## config.mk

```make
export PLATFORM = asap7
export DESIGN_NAME = xnor_pop_acc
export DESIGN_NICKNAME = d
export VERILOG_FILES = /design/src/rtl/xnor_pop_pkg.sv /design/src/rtl/xnor_pop_chunk.sv /design/src/rtl/xnor_pop_acc.sv
export SDC_FILE = /design/constraint.sdc
export NUM_CORES = 2
export LEC_CHECK = 0
export BUFFER_PORTS_ARGS = -buffer_cell BUFx4_ASAP7_75t_R
export CAP_MARGIN = 10
export CORE_AREA = 1.5 1.5 39.2 39.4
export CORNER = WC
export DETAILED_ROUTE_END_ITERATION = 10
export DIE_AREA = 0 0 40.7 40.9
export PLACE_DENSITY = 0.51
export SYNTH_ARGS = -nofsm -noshare
export SYNTH_HDL_FRONTEND = slang
export SYNTH_HIERARCHICAL = 1
export SYNTH_MINIMUM_KEEP_SIZE = 0
export SYNTH_SLANG_ARGS = --single-unit
export TNS_END_PERCENT = 100
```

## constraint.sdc

```tcl
# times in ps, capacitances in fF
create_clock -name clk -period 2780 [get_ports clk]
set_clock_uncertainty 10 [all_clocks]
set_input_delay 278 -clock clk [delete_from_list [all_inputs] [get_ports clk]]
set_output_delay 278 -clock clk [all_outputs]
set_load 5 [all_outputs]
```

## src/rtl/xnor_pop_pkg.sv

```systemverilog
// Shared types and helpers for the streaming XNOR-popcount accumulator.
// Mode encodings, majority-of-three, and count-width sizing.
package xnor_pop_pkg;

    localparam logic MODE_XNOR = 1'b0;
    localparam logic MODE_MAJ  = 1'b1;

    typedef enum logic {
        V_IDLE = 1'b0,
        V_ACC  = 1'b1
    } vec_state_t;

    function automatic logic maj3(
        input logic x0,
        input logic x1,
        input logic x2
    );
        return (x0 & x1) | (x0 & x2) | (x1 & x2);
    endfunction

    function automatic int cnt_w(input int n);
        return $clog2(n + 1);
    endfunction

endpackage

```

## src/rtl/xnor_pop_chunk.sv

```systemverilog
// Combinational per-beat counter: XNOR popcount, or popcount of
// majority-of-three over consecutive XNOR bit triples.
module xnor_pop_chunk
    import xnor_pop_pkg::*;
#(
    parameter int CHUNK = 576
) (
    input  logic [CHUNK-1:0]           a,
    input  logic [CHUNK-1:0]           w,
    input  logic                       maj,
    output logic [$clog2(CHUNK+1)-1:0] count
);

    localparam int CW = $clog2(CHUNK + 1);

    logic [CHUNK-1:0] x;

    assign x = a ~^ w;

    always_comb begin
        count = '0;
        if (maj == MODE_MAJ) begin
            for (int g = 0; g < CHUNK / 3; g++) begin
                count = count + CW'(maj3(x[3*g], x[3*g+1], x[3*g+2]));
            end
        end else begin
            for (int i = 0; i < CHUNK; i++) begin
                count = count + CW'(x[i]);
            end
        end
    end

endmodule

```

## src/rtl/xnor_pop_acc.sv

```systemverilog
// Streaming two-stage XNOR/majority popcount accumulator with valid/ready.
// Define XNORPOP_THRESH_EN to enable the out_bit threshold comparator.
module xnor_pop_acc
    import xnor_pop_pkg::*;
#(
    parameter int CHUNK     = 576,
    parameter int BEATS_MAX = 8,
    parameter int ACC_W     = $clog2(CHUNK * BEATS_MAX + 1)
) (
    input  logic             clk,
    input  logic             rst_n,
    input  logic             in_valid,
    output logic             in_ready,
    input  logic [CHUNK-1:0] in_a,
    input  logic [CHUNK-1:0] in_w,
    input  logic             in_last,
    input  logic             in_maj,
    input  logic [ACC_W-1:0] in_thresh,
    output logic             out_valid,
    input  logic             out_ready,
    output logic [ACC_W-1:0] out_pop,
    output logic             out_err,
    output logic             out_bit
);

    localparam int CW = cnt_w(CHUNK);
    localparam int BW = (BEATS_MAX > 1) ? $clog2(BEATS_MAX) : 1;
    localparam logic [BW-1:0] BEAT_END = BW'(BEATS_MAX - 1);

    logic [BW-1:0]    bcnt;
    vec_state_t       vstate;
    logic             first;
    logic             forced;
    logic             last_eff;
    logic             maj_eff;
    logic             accept;
    logic [CW-1:0]    beat_cnt;

    logic             s1_valid;
    logic             s1_last;
    logic             s1_first;
    logic             s1_err;
    logic             s1_maj;
    logic [CW-1:0]    s1_cnt;
    logic             s1_adv;

    logic [ACC_W-1:0] acc;
    logic [ACC_W-1:0] sum;
    logic [ACC_W-1:0] pop_q;
    logic             valid_q;
    logic             err_q;

    assign vstate   = (bcnt == '0) ? V_IDLE : V_ACC;
    assign first    = (vstate == V_IDLE);
    assign forced   = (bcnt == BEAT_END);
    assign last_eff = in_last || forced;

    // Within a vector the S1 mode flag still holds the vector's mode.
    assign maj_eff  = first ? in_maj : s1_maj;

    assign s1_adv   = s1_valid && (!s1_last || !valid_q || out_ready);
    assign in_ready = rst_n && (!s1_valid || s1_adv);
    assign accept   = in_valid && in_ready;

    assign sum = (s1_first ? '0 : acc) + ACC_W'(s1_cnt);

    xnor_pop_chunk #(
        .CHUNK (CHUNK)
    ) u_chunk (
        .a     (in_a),
        .w     (in_w),
        .maj   (maj_eff),
        .count (beat_cnt)
    );

    always_ff @(posedge clk or negedge rst_n) begin
        if (!rst_n) begin
            bcnt <= '0;
        end else if (accept) begin
            bcnt <= last_eff ? '0 : bcnt + BW'(1);
        end
    end

    always_ff @(posedge clk or negedge rst_n) begin
        if (!rst_n) begin
            s1_valid <= 1'b0;
            s1_cnt   <= '0;
            s1_last  <= 1'b0;
            s1_first <= 1'b0;
            s1_err   <= 1'b0;
            s1_maj   <= MODE_XNOR;
        end else if (accept) begin
            s1_valid <= 1'b1;
            s1_cnt   <= beat_cnt;
            s1_last  <= last_eff;
            s1_first <= first;
            s1_err   <= forced && !in_last;
            s1_maj   <= maj_eff;
        end else if (s1_adv) begin
            s1_valid <= 1'b0;
        end
    end

    always_ff @(posedge clk or negedge rst_n) begin
        if (!rst_n) begin
            acc     <= '0;
            pop_q   <= '0;
            err_q   <= 1'b0;
            valid_q <= 1'b0;
        end else begin
            if (s1_adv) begin
                acc <= sum;
            end
            if (s1_adv && s1_last) begin
                pop_q   <= sum;
                err_q   <= s1_err;
                valid_q <= 1'b1;
            end else if (out_ready) begin
                valid_q <= 1'b0;
            end
        end
    end

    assign out_valid = valid_q;
    assign out_pop   = pop_q;
    assign out_err   = err_q;

`ifdef XNORPOP_THRESH_EN
    logic [ACC_W-1:0] s1_thresh;
    logic [ACC_W-1:0] thr_eff;
    logic             bit_q;

    assign thr_eff = first ? in_thresh : s1_thresh;

    always_ff @(posedge clk or negedge rst_n) begin
        if (!rst_n) begin
            s1_thresh <= '0;
            bit_q     <= 1'b0;
        end else begin
            if (accept) begin
                s1_thresh <= thr_eff;
            end
            if (s1_adv && s1_last) begin
                bit_q <= (sum >= s1_thresh);
            end
        end
    end

    assign out_bit = bit_q;
`else
    logic unused_thresh;

    assign unused_thresh = ^in_thresh;
    assign out_bit       = 1'b0;
`endif

endmodule

```

==> run_results.csv <==
group,metric,value,unit
timing,grt_setup_unrepaired,"false",
grt,busiest_layer,"M3",
min_path,worstHoldPathType,"reg2reg",
timing,hold_viol_final,0,
detailed_routing,wl_m2,5.941,mm
placement,gp_congestion,0.6343,
grt,m4_usage,7.893,%
timing,setup_viol,0,
detailed_routing,dr_wl_m4,2.686,mm
placement,port_buffers,1173,
clock_network,clk_pin_slew,29,ps
timing,max_freq,407.5,MHz
detailed_routing,first_pass_iters,4,
setup_path,crit_arrival,2486,ps
grt,grtUsagem2,25.60,%
detailed_routing,drc,0,
setup_path,path_class,"in2reg",
clock_network,hold_buffers,0,
placement,hpwl,18.75,mm
setup_path,crit_top_cell,"FAx1",
setup_path,cp-start-kind,"primary input",
setup_path,crit_family,"adder cells",
setup_path,r2r_slack,1979,ps
detailed_routing,wl_per_cell,3.838,um
clock_network,cts_max_path_buffers,2,
yosys,synth_area,419.2,um^2
grt,grt_use_m3,25.99,%
setup_path,crit_slowest_cell,"FAx1",
yosys,avgSynthCellArea,0.1219,um^2
clock_network,cts_tree,"done",
timing,worst_slew_pin_slew,266.5,ps
die,start_util,29.67,%
die,io_pins,1188,
yosys,ys_warn_count,33,
layout,num-nets-final,6465,
timing,relSlewSlack,16.73,%
layout,drive_gt1_share,52.56,%
job,drv_cap,0,
timing,final-max-slew-violation-count,0,
clock_network,cts_buffers,5,
timing,finalCritPeriodShare,88.27,%
grt,grt_start_max_net_pins,49,
die,core_area,1413,um^2
grt,first_global_vias,32207,
timing,min_period,2454,ps
setup_path,cp_max_fo,4,
layout,num_antenna_cells,0,
grt,grt_usage,13.49,%
die,dieArea,1665,um^2
clock_network,cts_setup_buffers,0,
detailed_routing,wirelength,19.13,mm
setup_path,cp_num_buf_inv,11,
detailed_routing,dr_total_vias,33600,
yosys,yosys-top-cells-area,"FAx1 32%, XNOR2x2 26%, INVx1 12%, MAJx2 7.9%, XOR2x2 6.5%",
yosys,synth_top_area_share,32.04,%
setup_path,end_kind,"flop",
die,die-width,40.70,um
die,die_h,40.90,um
timing,finalSetupTns,0,ps
status,status,"completed",
clock_network,htreeDepth,2,
yosys,synth-main-ff-cell,"DFFASRHQNx1",
clock_network,post_cts_resized,0,
yosys,ys_seq_area_share,4.160,%
placement,pre_cts_slack,235.2,ps
clock_network,root_buffer,"BUFx8",
yosys,async_flop_share,100.0,%
grt,overflow,0,
grt,grt_pass1_wl,25.14,mm
die,rows,139,
layout,area_delta_synth_final,31.23,%
detailed_routing,viasPerCell,6.740,
yosys,synth-seq-cells,46,
setup_path,cp.required,2812,ps
detailed_routing,dr_wl_m3,8.612,mm
clock_network,clock-sinks,46,
yosys,synth_cell_types,43,
detailed_routing,ant_nets,0,
yosys,synth_cells,3438,
detailed_routing,drt_iter0_markers,664,
timing,hold_ws,75.56,ps
setup_path,slowest_delay,179,ps
timing,timing.final.ws_setup,326.1,ps
yosys,synth_top_area_cell,"FAx1",
clock_network,clock_latency,72,ps
## metrics by stage
step	cell area, um^2	util (%)	cells
floorplan	421.1	-	3483
global placement	548.7	38.85	4977
detailed placement	548.7	38.85	4977
CTS	550.1	38.94	4985
global route	550.1	38.94	4985
finish	550.1	38.94	4985
## per-layer routing
layer	share of wire, %	vias to the layer above
M7	0	-
M6	0	0
M5	9.9	8
M4	14	756
M3	45	2681
M2	31	19379
M1	-	10776
## path summary, 6_finish.rpt
kind / from / end / cells past startpoint
setup reg to reg: s1_first / acc[10] / 12
hold reg to reg: s1_err / s1_err / 1
min in group asynchronous: rst_n / s1_err / 1
hold / removal: s1_err / s1_err / 1
max in group asynchronous: rst_n / s1_cnt[3] / 1
setup / recovery: in_a[5] / s1_cnt[8] / 36
## cells in the final DEF, fill, tap and decap left out, types with 21 or more instances in the layout
master,Yosys,layout
DFFASRHQNx1,46,46
AO21x1,59,59
OA21x2,34,34
OR2x2,22,22
XNOR2x2,678,678
OR3x1,26,26
XOR2x2,169,169
AND3x1,21,21
BUFx4,0,1173
NAND2x1,46,46
MAJx2,253,253
INVx1,1152,1152
FAx1,658,658
TIEHIx1,1,46
NOR2x1,39,39
AND2x2,63,63
OAI21x1,33,33
AOI21x1,21,21
## final cells by class
class	count	area, um^2
Clock buffer	7	1.283
Clock inverter	1	0.07290
Fill cell	7581	862.5
Inverter	1153	50.45
Multi-Input combinational cell	2207	348.7
Sequential cell	46	17.44
Tap cell	348	10.15
Tie cell	47	2.056
Timing Repair Buffer	1176	119.9
## sequential cells by signal (all words and copies together), names as in the netlist, 3 cells and up
| signal | count |
|---|---|
| out_pop | 13 |
| s1_cnt | 10 |
| acc | 13 |
| bcnt | 3 |
## logic make-up (layout without fill, tap and decap cells)
| family | Yosys count | after routing | synth area share [%] |
|---|---|---|---|
| simple gates | 252 | 252 | 5.499 |
| buf+inv | 1183 | 2337 | 12.63 |
| fa+ha+maj | 911 | 911 | 39.96 |
| xor+xnor | 855 | 855 | 32.74 |
| compound gates | 189 | 189 | 4.988 |
| flops | 46 | 46 | 4.160 |
| other cells | 2 | 47 | 0.02087 |
## synth_stat cells (all sizes together) (23+ instances only)
library cell / number
OAI21: 33
NAND2: 47
NOR2: 39
BUF: 30
INV: 1153
OR3: 26
XNOR2: 685
FA: 658
OA21: 34
AO21: 59
DFFASRHQN: 46
MAJ: 253
AND2: 63
XOR2: 170
OR2: 23
Power is left out: the tool's default activity adds up to more than one toggle a clock period on the data nets, which glitch-free logic cannot reach.
